===== config.mk =====
export PLATFORM = asap7
export DESIGN_NAME = pwm_note_sequencer_ram
export DESIGN_NICKNAME = d
export VERILOG_FILES = /design/src/rtl/pwm_note_sequencer_ram.sv
export SDC_FILE = /design/constraint.sdc
export NUM_CORES = 1
export LEC_CHECK = 0
export ABC_AREA = 1
export BUFFER_PORTS_ARGS = -buffer_cell BUFx3_ASAP7_75t_R
export CELL_PAD_IN_SITES_DETAIL_PLACEMENT = 1
export CELL_PAD_IN_SITES_GLOBAL_PLACEMENT = 1
export CORE_MARGIN = 1.2
export CORE_UTILIZATION = 50
export CORNER = BC
export CTS_CLUSTER_DIAMETER = 40
export CTS_CLUSTER_SIZE = 25
export DETAILED_ROUTE_END_ITERATION = 10
export PLACE_DENSITY = 0.9
export REMOVE_ABC_BUFFERS = 1
export SYNTH_ARGS = -nofsm -noshare
export SYNTH_HDL_FRONTEND = slang
export SYNTH_SLANG_ARGS = --single-unit

===== constraint.sdc =====
# times in ps, capacitances in fF
create_clock -name i_clk -period 270 [get_ports i_clk]
set_input_delay 54 -clock i_clk [delete_from_list [all_inputs] [get_ports i_clk]]
set_output_delay 54 -clock i_clk [all_outputs]
set_load 2 [all_outputs]

===== src/rtl/pwm_note_sequencer_ram.sv =====
// ---------------------------------------------------------------------------
// pwm_note_sequencer_ram
//
// Plays a song stored in an internal RAM of DEPTH entries. Each entry is
// {note code, length code}; a note lasts (len+1) tempo units of UNIT_TICKS
// clock cycles. The last GAP_TICKS cycles of every note are gated off so
// repeated notes are audibly separated. Playback supports start, stop and
// looping back to entry 0 after the final entry.
//
// Ports:
//   i_clk, i_rst_n    clock, asynchronous active-low reset
//   i_wr_en           song RAM write strobe (accepted in every state)
//   i_wr_addr         RAM write address
//   i_wr_note         note code to write (0 = rest)
//   i_wr_len          length code to write
//   i_last_addr       index of the final entry, captured on an accepted start
//   i_start           start pulse (only honoured in IDLE, and only without stop)
//   i_stop            stop pulse (returns to IDLE from any other state)
//   i_loop            loop enable, sampled when the final entry completes
//   o_note            current note code, 0 while the gate is low
//   o_note_valid      one-cycle pulse while a new entry is being latched
//   o_gate            voice enable
//   o_busy            high in every state except IDLE
//   o_index           entry currently fetched or playing
//   o_done            one-cycle pulse after a non-looping song ends
// ---------------------------------------------------------------------------
module pwm_note_sequencer_ram #(
    parameter int DEPTH      = 32,
    parameter int NOTE_W     = 6,
    parameter int LEN_W      = 5,
    parameter int UNIT_TICKS = 1562500,
    parameter int GAP_TICKS  = 250000,
    parameter int AW         = $clog2(DEPTH)
) (
    input  logic              i_clk,
    input  logic              i_rst_n,
    input  logic              i_wr_en,
    input  logic [AW-1:0]     i_wr_addr,
    input  logic [NOTE_W-1:0] i_wr_note,
    input  logic [LEN_W-1:0]  i_wr_len,
    input  logic [AW-1:0]     i_last_addr,
    input  logic              i_start,
    input  logic              i_stop,
    input  logic              i_loop,
    output logic [NOTE_W-1:0] o_note,
    output logic              o_note_valid,
    output logic              o_gate,
    output logic              o_busy,
    output logic [AW-1:0]     o_index,
    output logic              o_done
);

    localparam int ENTRY_W = NOTE_W + LEN_W;
    localparam int CNT_W   = (UNIT_TICKS > 1) ? $clog2(UNIT_TICKS) : 1;

    // Terminal count of a unit, and the count at which the trailing gap
    // begins inside the final unit of a note.
    localparam logic [CNT_W-1:0] CNT_WRAP = CNT_W'(UNIT_TICKS - 1);
    localparam logic [CNT_W-1:0] CNT_GAP  = CNT_W'(UNIT_TICKS - GAP_TICKS - 1);

    typedef enum logic [2:0] {
        IDLE,
        FETCH,
        LATCH,
        PLAY,
        GAP
    } state_t;

    state_t state;
    state_t next_state;

    logic [ENTRY_W-1:0] mem [DEPTH];
    logic [ENTRY_W-1:0] rd_data;

    logic [NOTE_W-1:0] note;
    logic [LEN_W-1:0]  len;
    logic [CNT_W-1:0]  unit_cnt;
    logic [LEN_W-1:0]  unit_idx;
    logic [AW-1:0]     index;
    logic [AW-1:0]     last;
    logic              done;

    logic start_ok;
    logic last_unit;
    logic note_end;
    logic gap_start;
    logic song_end;

    assign start_ok  = i_start && !i_stop;
    assign last_unit = (unit_idx == len);
    assign note_end  = last_unit && (unit_cnt == CNT_WRAP);
    assign gap_start = last_unit && (unit_cnt == CNT_GAP);
    assign song_end  = (index == last) && !i_loop;

    // Song RAM: one write port, one synchronous read port addressed by the
    // current index. The non-blocking read naturally returns the old word
    // when the same address is written in the same cycle. The contents are
    // deliberately left out of reset so a song survives a reset.
    always_ff @(posedge i_clk) begin
        if (i_wr_en) begin
            mem[i_wr_addr] <= {i_wr_note, i_wr_len};
        end
        rd_data <= mem[index];
    end

    always_ff @(posedge i_clk or negedge i_rst_n) begin
        if (!i_rst_n) begin
            state <= IDLE;
        end else begin
            state <= next_state;
        end
    end

    // Next state and the state-decoded outputs. End-of-note is tested
    // before the gap entry so that a zero-length gap goes straight to the
    // next entry. Stop overrides every transition out of a busy state.
    always_comb begin
        next_state   = state;
        o_gate       = 1'b0;
        o_note       = '0;
        o_note_valid = 1'b0;
        case (state)
            IDLE: begin
                if (start_ok) begin
                    next_state = FETCH;
                end
            end
            FETCH: begin
                next_state = LATCH;
            end
            LATCH: begin
                o_note_valid = 1'b1;
                next_state   = PLAY;
            end
            PLAY: begin
                o_gate = (note != '0);
                o_note = note;
                if (note_end) begin
                    next_state = song_end ? IDLE : FETCH;
                end else if (gap_start) begin
                    next_state = GAP;
                end
            end
            GAP: begin
                if (note_end) begin
                    next_state = song_end ? IDLE : FETCH;
                end
            end
            default: begin
                next_state = IDLE;
            end
        endcase
        if ((state != IDLE) && i_stop) begin
            next_state = IDLE;
        end
    end

    // Datapath registers: song bounds, the latched entry, the unit
    // counter pair that times the note without a multiplier, and the
    // registered done pulse that appears in the first IDLE cycle.
    always_ff @(posedge i_clk or negedge i_rst_n) begin
        if (!i_rst_n) begin
            index    <= '0;
            last     <= '0;
            note     <= '0;
            len      <= '0;
            unit_cnt <= '0;
            unit_idx <= '0;
            done     <= 1'b0;
        end else begin
            done <= 1'b0;
            case (state)
                IDLE: begin
                    if (start_ok) begin
                        last  <= i_last_addr;
                        index <= '0;
                    end
                end
                LATCH: begin
                    note     <= rd_data[ENTRY_W-1:LEN_W];
                    len      <= rd_data[LEN_W-1:0];
                    unit_cnt <= '0;
                    unit_idx <= '0;
                end
                PLAY, GAP: begin
                    if (unit_cnt == CNT_WRAP) begin
                        unit_cnt <= '0;
                        unit_idx <= unit_idx + LEN_W'(1);
                    end else begin
                        unit_cnt <= unit_cnt + CNT_W'(1);
                    end
                    if (note_end && !i_stop) begin
                        if (index != last) begin
                            index <= index + AW'(1);
                        end else if (i_loop) begin
                            index <= '0;
                        end else begin
                            done <= 1'b1;
                        end
                    end
                end
                default: begin
                end
            endcase
        end
    end

    assign o_busy  = (state != IDLE);
    assign o_index = index;
    assign o_done  = done;

endmodule


# Yosys cells after proc, flatten, opt, wreduce, memory -nomap -nowiden
# Memories as Yosys holds them, arrays and structs flattened. A register that Yosys moved wholly into a read port is not among the register bits.
# Cells that the tools add are included.
classes:
  n_addsub: 3
  multipliers: 0
  n_div: 0
  order_cmp: 0
  eq_ne: 16
  n_shift: 0
  mux: 25
  bitwise: 0
  n_reduce_logical: 18
op_table:
  columns: ["operator", "n"]
  rows:
  - ["$eq 21x21->1 const B", 2]
  - ["$pmux 21 s2", 1]
  - ["$mux 5", 5]
  - ["$add 21x1->21 const B", 1]
  - ["$mux 21", 1]
  - ["$pmux 5 s2", 2]
  - ["$mux 3", 5]
  - ["$pmux 3 s5", 1]
  - ["$add 5x1->5 const B", 2]
  - ["$eq 5x5->1", 2]
  - ["$mux 1", 9]
  - ["$ne 3x3->1 const B", 3]
  - ["$eq 3x2->1 const B", 2]
  - ["$logic_and 1x1->1", 6]
  - ["$mux 6", 1]
  - ["$ne 2x2->1 const B", 3]
  - ["$reduce_bool 6->1", 1]
  - ["$ne 5x5->1", 1]
  - ["$ne 4x4->1 const B", 1]
  - ["$reduce_and 2->1", 2]
  - ["$reduce_and 4->1", 1]
  - ["$reduce_bool 2->1", 2]
  - ["$eq 3x1->1 const B", 1]
  - ["$eq 3x3->1 const B", 1]
  - ["5 further kinds", 6]
totals:
  reg_bits: 51
  latch_bits: 0
  mem_bits_rw: 352
  romBits: 0
  inputBits: 27
  output_inout_bits: 15
  n_memories: 1
memory_table:
  columns: ["name", "words", "width", "rd", "rd_ports_with_merged_regs", "wr", "line", "rtl"]
  rows:
  - ["mem", 32, 11, 1, 1, 1, "72", "logic [ENTRY_W-1:0] mem [DEPTH];"]

# Longest topological paths before layout
# Gate-level depths: netlist of the first run.
logic_depth:
  depth_word: 6
  depth_mapped: 11
  mapped_depth_nobuf: 10

# Worst setup path after synthesis of the first run
# OpenSTA, ideal clock, no wires.
synth_path:
  kind: "register -> register"
  startpoint: "register unit_cnt[0]"
  endpoint: "register unit_idx[0]"
  setup_ps: 14.7
  arrival_ps: 193.2
  setup_slack_ps: 62.1
  path_stages_with_launch: 10
  synth_period_minus_slack_ps: 207.9
  path_cell_list: "DFFASRHQNx1 > NOR2x2 > NAND2x1 > NOR3x1 > NAND2x2 > NAND2x2 > NAND2x2 > INVx4 > NAND2x1 > OA21x2"
synth_via:
  elab_chain_len: 3
synth_lines:
  columns: ["item", "line", "rtl"]
  rows:
  - ["start, declared", "77", "logic [CNT_W-1:0] unit_cnt;"]
  - ["start signal, assigned", "190", "unit_cnt <= unit_cnt + CNT_W'(1);"]
  - ["$eq 21x21->1", "186", "if (unit_cnt == CNT_WRAP) begin"]
  - ["$ne 2x2->1 (no source line)", null, null]
  - ["$reduce_and 2->1 (no source line)", null, null]
  - ["end signal, assigned", "188", "unit_idx <= unit_idx + LEN_W'(1);"]
  - ["end, declared", "78", "logic [LEN_W-1:0] unit_idx;"]
# Every way passes these cells.
# A chain may end at the register's enable or synchronous reset.

# Worst setup path after layout of the first run
layout_path:
  startpoint: "register state[0]"
  endpoint: "output port o_note_valid"
layout_via:
  elab_chain_len: 2
layout_lines:
  columns: ["item", "line", "rtl"]
  rows:
  - ["start, declared", "69", "state_t state;"]
  - ["start signal, assigned", "110", "state <= next_state;"]
  - ["$eq 3x2->1", "122", "case (state)"]
  - ["$mux 1", "122", null]
  - ["end, declared", "46", "output logic o_note_valid,"]
# Every way passes these cells.

==> results.ini, run 1 <==
[cells_and_area]
drive_above_1_share_pct=18.3
fin_nets=2413
layoutNonFillerInstCount=2570
area_growth_syn_to_layout_pct=4.98
diodes=0

[critical_path]
path_cells=AND2x4 -> NAND2x2 -> INVx1 -> BUFx3
crit_fanout=9
worst-r2r-setup-slack_ps=9
critical_path.max_stage_delay_ps=58
cp.required_ps=216
startpoint=state[0]
worstSetupEndpoint=o_note_valid
worstPathArrival_ps=209
crit_type=flip-flop to primary output
r2r_start=state[1]
crit_path_top_delay_cell=DFFASRHQNx1
cp_num_buf_inv=2
timing.rr.end=o_index[2]
cp.depth=4
end_kind=primary output
path_delay_family=flip-flops
cp-start-kind=flip-flop
rr_worst_depth=12

[clock_network]
numCtsBuffers=20
htree_levels=1
cts.clk_slew.worst_paths_ps=17
cts.path.max_buffers=3
clock_latency_ps=71
cts-root-buf=BUFx8
cts_tree=done
cts.sinks=414

[timing]
finalHoldViolCount=0
fmax_mhz=3800
clock_skew_ps=7.18
setup_viol=0
worstMarginPinSlew_ps=156
fin_tns_setup_ps=0
drv_slew=0
relSlewSlack_pct=51.4
timing.final.crit_share_pct=97.4
min_period_ps=263

[die]
die_h_um=26.7
dieArea_sq_um=715
start_util_pct=50.8
die_w_um=26.7
io_pins=42
coreArea_sq_um=583
num_rows=89

[logic_synthesis]
synth_top_area_share_pct=35.7
yosys.area.top_type=DFFHQNx1
synthTopCellsByArea=DFFHQNx1 36%, AO21x1 11%, NOR2x1 9.1%
synth-seq-cells=414
syn_avg_cell_area_sq_um=0.126
synthCells=2345
synth_cell_types=39
ys.flop_type=DFFHQNx1
async_flop_share_pct=12.3
synth.yosys.seq_area_share_pct=42.3
syn_area_sq_um=296
yosysWarnings=1

[power]
swShare_pct=32.1
p_sw_mw=2.27
leakagePower_nw=183
clockPowerShare_pct=20.9
pwr_density_cell_nw_per_um2=22700
combPwrFrac_pct=33.1
peakVddDrop_mv=6.82
seq_power_share_pct=46.1
p_int_mw=4.79

[grt]
overflow=0
grt_util_all_layers_pct=11.4
first_global_vias=19200
grt_pass1_wl_um=10400
grt_max_degree=52

[placement]
gp_congestion=0.583
hpwl_um=4540
io_buffers=41
place_inst=2521

[routing]
vias=20200
dr.pass1.iters=4
drcViolationCount=0
first_iter_violations=436
finalWirelength_um=6870
wl_per_cell_um=2.67
avgViaCountPerCell=7.86
ant_nets=0

[worst_hold_path]
min_path_type=primary input to flip-flop

[run_status]
status=finished clean

[run]
cap_viol_max_count=0

## cells in the final DEF (no fill, tap or decap), types with 4 or more instances in the layout
master / instances
AO21x1: 375
DFFHQNx1: 363
NOR2x1: 307
INVx1: 295
NAND2x1: 261
OA21x2: 212
BUFx3: 116
OAI21x1: 70
DFFASRHQNx1: 51
TIEHIx1: 51
AND3x1: 47
AOI221x1: 42
AO221x1: 28
AOI21x1: 24
BUFx16f: 18
BUFx6f: 17
BUFx2: 16
XOR2x2: 14
AOI211x1: 11
AND2x2: 10
NAND2x2: 9
NOR2x2: 6
NAND3x1: 6
NOR3x1: 6
AO32x1: 4
## power by group through the flow
| stage | clock [mW] | sequential, mW | combinational [mW] |
|---|---|---|---|
| 2_1_floorplan | 0 | 3.35 | 1.92 |
| 3_3_place_gp | 0 | 3.33 | 2.23 |
| 3_5_place_dp | 0 | 3.34 | 2.28 |
| 4_1_cts | 1.48 | 3.26 | 2.32 |
| 5_1_grt | 1.53 | 3.27 | 2.43 |
| 6_report | 1.47 | 3.25 | 2.33 |
## what timing repair did
item,4_1_cts,5_1_grt
setup buffers,3,8
pin swaps,0,2
hold endpoints to repair,18,1
cloned,0,0
hold buffers,9,1
endpoints found under the setup margin,5,5
resized for setup,3,0
## layout make-up
cell class / instances / area, sq um
multi-input cells: 1453 / 144
flip-flops and latches: 414 / 125
well taps: 178 / 5.19
repair buffers: 143 / 13.4
inverters: 303 / 13.5
tie cells: 51 / 2.23
clock inverters: 1 / 0.321
fillers: 3940 / 272
clock buffers: 27 / 6.74
## worst reg2reg max path: cells and delay by family, from the launching register on
family / cells / stage delay [ps]
AO/OA/AOI/OAI: 2 / 41
buffers and inverters: 5 / 74
AND/OR/NAND/NOR: 5 / 72
flip-flops: 1 / 57
## kinds of logic after synthesis
| family | share of synthesized area (%) |
|---|---|
| and+or+nand+nor | 20.2 |
| buffers and inverters | 9.01 |
| AOI/OAI and AO/OA | 27.5 |
| xor gates and xnor gates | 0.980 |
| other | 0.0148 |
| DFF | 42.3 |
## registers in the layout, indices dropped and copies added (netlist names)
signal and cells:
len 5, unit_idx 5, o_done 1, note 6, o_index 5, unit_cnt 21
last 5, rd_data 11, state 3, mem 352
## stage by stage
step / cell area, sq um / hold WS [ps] / worst slack (ps) / util (%) / power (mW)
after floorplan: 285 / 30.7 / -522 / - / 5.26
after global placement: 302 / 30.9 / 36.4 / 51.8 / 5.56
after detailed placement: 302 / 32.1 / 33.2 / 51.8 / 5.61
after CTS: 310 / 0.299 / 0.632 / 53.2 / 7.05
after global routing: 311 / 2.02 / -1.59 / 53.4 / 7.24
final: 311 / 5.46 / 6.99 / 53.4 / 7.06
## Yosys cell counts (all sizes together), types with 4 or more instances
library cell    n
AND2           12
AND3           47
AO21          375
AO221          28
AO32            4
AOI21          24
AOI211         11
AOI221         42
BUF           174
DFFASRHQN      51
DFFHQN        363
INV           303
NAND2         270
NAND3           7
NOR2          313
NOR3            6
OA21          212
OAI21          70
XOR2           15
## worst min-delay path by stage
stage                     start        end  slack [ps]  cells past startpoint
CTS                 i_wr_len[2]  mem[0][2]         0.3                      2
global placement     rd_data[8]    note[3]          31                      1
finish              i_wr_len[2]  mem[1][2]           5                      2
detailed placement   rd_data[8]    note[3]          32                      1
floorplan            rd_data[0]     len[0]          31                      1
global route        i_wr_len[2]  mem[1][2]           2                      2
## per-layer routing
metal	GRT usage (%)	vias to the layer above	wire length, um
M1	-	7601	-
M2	25.8	11400	2430
M3	25.7	1081	3600
M4	2.09	72	744
M5	1.01	0	84
M6	0	0	0
M7	0	-	0
No activity file was read; power rests on OpenSTA's default activity.
==> run 2: changes to the inputs <==
Settings changed: CELL_PAD_IN_SITES_DETAIL_PLACEMENT 1 to not set, CELL_PAD_IN_SITES_GLOBAL_PLACEMENT 1 to not set, PLACE_DENSITY 0.9 to 0.77.
==> run 2 against run 1 <==
Compared with the run above: die area unchanged; core utilization is 0.058 points higher; clock skew rose by 1.7 ps; sequential share of layout area hardly changed; fmax increased by 0.65%; final cell count did not move; sequential cell count did not move.
==> results.ini, run 2 (synthesis results as in run 1) <==
[power]
power_mw=7.03  ; -0.47%
leakagePower_nw=183  ; +0.28%
peakVddDrop_mv=7.62  ; +12%
pwr_density_cell_nw_per_um2=22600  ; -0.58%

[routing]
vias=19900  ; -1.5%
first_iter_violations=509  ; +17%
avgViaCountPerCell=7.74  ; -1.5%
m4_length_um=774  ; +4.0%
drcViolationCount=0  ; unchanged
ant_nets=0  ; unchanged
dr.pass1.iters=4  ; unchanged
finalWirelength_um=6260  ; -8.9%
wl_m3_um=3050  ; -15%
wl_m2_um=2340  ; -3.8%
wl_per_cell_um=2.43  ; -8.9%

[timing]
timing.final.crit_share_pct=96.8  ; -0.63 points
fin_tns_setup_ps=0  ; unchanged
finalHoldViolCount=0  ; unchanged
rsz0062_at_grt=no
fmax_mhz=3830  ; +0.65%
worstMarginPinSlew_ps=140  ; -15.6 ps
min_period_ps=261  ; -1.69 ps
drv_slew=0  ; unchanged
clock_skew_ps=8.86  ; +1.68 ps
fin_hold_ws_ps=3.85  ; -1.62 ps
relSlewSlack_pct=56.2  ; +4.9 points
fin_ws_ps=8.68  ; +1.69 ps
setup_viol=0  ; unchanged

[run_status]
status=finished clean

[die]
dieArea_sq_um=715  ; unchanged
num_rows=89  ; unchanged
coreArea_sq_um=583  ; unchanged
die_w_um=26.7  ; unchanged
start_util_pct=50.8  ; unchanged
die_h_um=26.7  ; unchanged
io_pins=42  ; unchanged

[cells_and_area]
diodes=0  ; unchanged
area_growth_syn_to_layout_pct=5.10
fin_nets=2414  ; +0.041%
final_common_cell=AO21x1
final_util_pct=53.4  ; +0.058 points
regMostFlops=mem
reg_top3=mem: 352 flops, unit_cnt: 21 flops, rd_data: 11 flops
largest_register_ffs=352  ; unchanged
drive_above_1_share_pct=18.3  ; unchanged
layout_common_cells=375 x AO21x1, 363 x DFFHQNx1, 307 x NOR2x1

[critical_path]
worst-r2r-setup-slack_ps=14  ; +5 ps
rr_worst_depth=9  ; -3
critical_path.max_stage_delay_ps=51  ; -6 ps
cp-start-kind=flip-flop
end_kind=primary output
worstSetupEndpoint=o_index[2]
r2r_start=o_index[0]
cp.depth=3  ; -1
crit_type=flip-flop to primary output
path_delay_family=buffers and inverters
timing.rr.end=rd_data[5]
startpoint=o_index[2]
cp_num_buf_inv=3  ; +1
worstPathArrival_ps=207  ; -2 ps
crit_fanout=49  ; +40
crit_path_top_delay_cell=DFFASRHQNx1
path_cells=INVx1 -> BUFx10 -> BUFx3
cp.required_ps=216  ; about the same

[clock_network]
clock_latency_ps=73  ; +2 ps
numCtsBuffers=20  ; unchanged
cts.sinks=414  ; unchanged
cts.clk_slew.worst_paths_ps=16  ; about the same
cts.path.max_buffers=3  ; unchanged
htree_levels=1  ; unchanged
cts_tree=done
cts-root-buf=BUFx8

[grt]
grt_max_degree=60  ; +15%
overflow=0  ; unchanged
grt_util_all_layers_pct=10.4  ; -0.97 points
grt_pass1_wl_um=9550  ; -8.0%
first_global_vias=17700  ; -7.9%

[placement]
dp_slack_ps=36.8  ; +3.67 ps
gp_congestion=0.581  ; -0.22%
hpwl_um=4140  ; -8.8%
io_buffers=41  ; unchanged

[worst_hold_path]
min_path_type=primary input to async pin

[run]
cap_viol_max_count=0  ; unchanged

## run 2: cell count changes in the layout (fill, tap and decap cells not counted), sizes merged
cell     delta
BUF         -1
CKINVDC     +1
## run 2: cell type report
cell class / count / area (sq um)
Clock inverter: 2 / 0.700
Multi-Input combinational cell: 1453 / 144
Inverter: 303 / 13.5
Tie cell: 51 / 2.23
Tap cell: 178 / 5.19
Clock buffer: 25 / 6.34
Fill cell: 2837 / 271
Sequential cell: 414 / 125
Timing Repair Buffer: 144 / 13.7
## run 2: how the worst min path moves through the flow
stage / start / to / slack (ps) / cells after the start
floorplan: rd_data[0] / len[0] / 31 / 1
global placement: rd_data[9] / note[4] / 34 / 1
detailed placement: rd_data[9] / note[4] / 34 / 1
CTS: i_wr_len[2] / mem[0][2] / 0.04 / 2
global route: i_wr_note[4] / mem[0][9] / 2 / 2
finish: i_rst_n / note[2] / 4 / 2
## run 2: routing by layer
| layer | up-vias | global-route usage [%] |
|---|---|---|
| M5 | 2 | 1.07 |
| M3 | 1251 | 21.5 |
| M2 | 11000 | 25.8 |
| M4 | 76 | 2.11 |
| M7 | - | 0 |
| M6 | 0 | 0 |
| M1 | 7602 | - |
## run 2: what timing repair did
item / in CTS / in global routing
setup endpoints to repair: 2 / 6
endpoints found under the hold margin: 14 / 3
hold buffers: 9 / 3
pin swaps: 0 / 2
setup buffers: 2 / 8
resized for setup: 2 / 3
## run 2: report_power, final
group	switching, mW	internal, mW
combinational	1.20	1.12
sequential	0.258	3.00
clock	0.786	0.666
## run 2: per-stage QoR
stage | cells | area, sq um
2_1_floorplan | 2221 | 285
3_5_place_dp | 2522 | 302
3_3_place_gp | 2522 | 302
6_report | 2570 | 311
5_1_grt | 2570 | 311
4_1_cts | 2560 | 310
==> run 3: changes to the inputs <==
Settings changed: CORE_UTILIZATION 50 to 63, PLACE_DENSITY 0.77 to 0.91.
==> run 3 against run 2 <==
Compared with the run above: core utilization grew 14 points; count of clock-buffer cells in the layout is the same; fmax shrank 3.1%; sequential cell count is the same; non-clock buffer count shrank 7; largest cell class unchanged; clock power is essentially flat; critical path depth is the same; first-iteration DRC count shrank 17%; combinational power is essentially flat; total power shrank 0.15%; sequential share of layout area grew 0.18 points; setup slack lost 8.2 ps.
==> results.ini, run 3 (synthesis results as in run 1) <==
[critical_path]
end_kind=primary output
cp.depth=3  ; unchanged
cp-start-kind=flip-flop
cp_num_buf_inv=3  ; unchanged
critical_path.max_stage_delay_ps=55  ; +4 ps
crit_path_top_delay_cell=DFFASRHQNx1
worst-r2r-setup-slack_ps=24  ; +9 ps
timing.rr.end=o_index[1]
crit_fanout=49  ; unchanged
startpoint=o_index[2]
r2r_start=state[1]
rr_worst_depth=11  ; +2
worstPathArrival_ps=216  ; +8 ps
path_cells=INVx1 -> BUFx12 -> BUFx6f
path_delay_family=buffers and inverters
worstSetupEndpoint=o_index[2]
crit_type=flip-flop to primary output
cp.required_ps=216  ; about the same

[power]
peakVddDrop_mv=10.2  ; +34%
leakagePower_nw=182  ; -0.70%
p_sw_mw=2.24  ; -0.50%
p_int_mw=4.78  ; about the same
pwr_density_cell_nw_per_um2=22600  ; +0.30%
clockPowerShare_pct=20.7  ; about the same
swShare_pct=31.9  ; -0.11 points
combPwrFrac_pct=32.9  ; about the same
seq_power_share_pct=46.3  ; about the same

[cells_and_area]
final_common_cell=AO21x1
drive_above_1_share_pct=18.0  ; -0.27 points
diodes=0  ; unchanged
area_growth_syn_to_layout_pct=4.62
regMostFlops=mem
largest_register_ffs=352  ; unchanged
stdcell_area_sq_um=310  ; -0.45%
fin_nets=2407  ; -0.29%
layout_common_cells=375 x AO21x1, 363 x DFFHQNx1, 307 x NOR2x1
final_util_pct=67.3  ; +14 points
reg_top3=mem: 352 flops, unit_cnt: 21 flops, rd_data: 11 flops
layoutNonFillerInstCount=2542  ; -1.1%

[placement]
hpwl_um=4070  ; -1.7%
place_inst=2495  ; -1.1%
dp_slack_ps=41.1  ; +4.23 ps
placed_area_sq_um=301  ; -0.43%
gp_congestion=0.574  ; -1.3%
io_buffers=41  ; unchanged

[routing]
m4_length_um=864  ; +12%
dr.pass1.iters=4  ; unchanged
wl_m3_um=3100  ; +1.5%
drcViolationCount=0  ; unchanged
vias=20100  ; +1.1%
wl_per_cell_um=2.39  ; -1.8%
top_layer=M6
avgViaCountPerCell=7.91  ; +2.2%
ant_nets=0  ; unchanged
finalWirelength_um=6080  ; -2.9%
wl_m2_um=2020  ; -14%
first_iter_violations=424  ; -17%

[timing]
setup_viol=0  ; unchanged
finalHoldViolCount=0  ; unchanged
relSlewSlack_pct=56.1  ; -0.15 points
fmax_mhz=3710  ; -3.1%
clock_skew_ps=8.09  ; -0.770 ps
worstMarginPinSlew_ps=141  ; +0.493 ps
rsz0062_at_grt=no
min_period_ps=270  ; +8.23 ps
timing.final.crit_share_pct=99.8  ; +3.0 points
fin_ws_ps=0.455  ; -8.23 ps
drv_slew=0  ; unchanged

[grt]
grt_pass1_wl_um=9470  ; -0.91%
first_global_vias=18200  ; +2.9%
overflow=0  ; unchanged
grt_util_all_layers_pct=12.3  ; +1.9 points
grt_max_degree=52  ; -13%

[clock_network]
clock_latency_ps=71  ; -2 ps
cts.clk_slew.worst_paths_ps=16  ; about the same
cts.sinks=414  ; unchanged
cts-root-buf=BUFx8
numCtsBuffers=20  ; unchanged
htree_levels=1  ; unchanged
cts_tree=done
cts.path.max_buffers=3  ; unchanged

[die]
die_w_um=24.1  ; -9.9%
start_util_pct=64.3  ; +13 points
coreArea_sq_um=461  ; -21%
dieArea_sq_um=580  ; -19%
die_h_um=24.1  ; -9.9%
num_rows=79  ; -11%
io_pins=42  ; unchanged

[run]
cap_viol_max_count=0  ; unchanged

[run_status]
status=finished clean

[worst_hold_path]
min_path_type=primary input to flip-flop

run 3: worst min-delay path, stage by stage:
cell	delay [ps]
BUFx3	11
OR4x1	13
NAND2x1	6
run 3: metrics by stage:
stage	power, mW	hold WS, ps	TNS (ps)
2_1_floorplan	5.26	30.7	-7436
6_report	7.02	4.77	0
3_3_place_gp	5.54	31.6	0
4_1_cts	6.98	0.912	0
3_5_place_dp	5.57	31.2	0
5_1_grt	7.18	2.00	0
run 3: metal layers:
layer,track usage (%),up-vias
M7,0,-
M6,0,0
M5,1.46,2
M4,2.51,81
M3,26.7,1468
M2,28.7,11000
M1,-,7586
run 3: cell type report:
class	count	area, sq um
Multi-Input combinational cell	1453	144
Fill cell	2170	151
Inverter	303	13.5
Sequential cell	414	125
Tie cell	51	2.23
Clock inverter	1	0.321
Clock buffer	25	6.59
Tap cell	158	4.61
Timing Repair Buffer	137	13.1
run 3: how the worst min path moves through the flow:
stage | start | endpoint | slack [ps] | cells past startpoint
after floorplan | rd_data[0] | len[0] | 31 | 1
after global placement | rd_data[2] | len[2] | 32 | 1
after detailed placement | rd_data[2] | len[2] | 31 | 1
after CTS | i_wr_len[4] | mem[1][4] | 0.9 | 2
after global routing | i_stop | state[1] | 2 | 3
final | i_stop | state[1] | 5 | 3
run 3: power by group through the flow:
stage,clock network [mW],registers [mW],logic (mW)
after detailed placement,0,3.33,2.24
after global routing,1.50,3.27,2.40
after global placement,0,3.32,2.22
final,1.45,3.25,2.31
after CTS,1.45,3.26,2.27
after floorplan,0,3.35,1.92
run 3: repair_timing:
| item | CTS | global route |
|---|---|---|
| hold buffers | 6 | 2 |
| setup buffers | 1 | 12 |
| hold endpoints to repair | 6 | 4 |
| gates resized for setup | 3 | 5 |
| endpoints found under the setup margin | 2 | 6 |
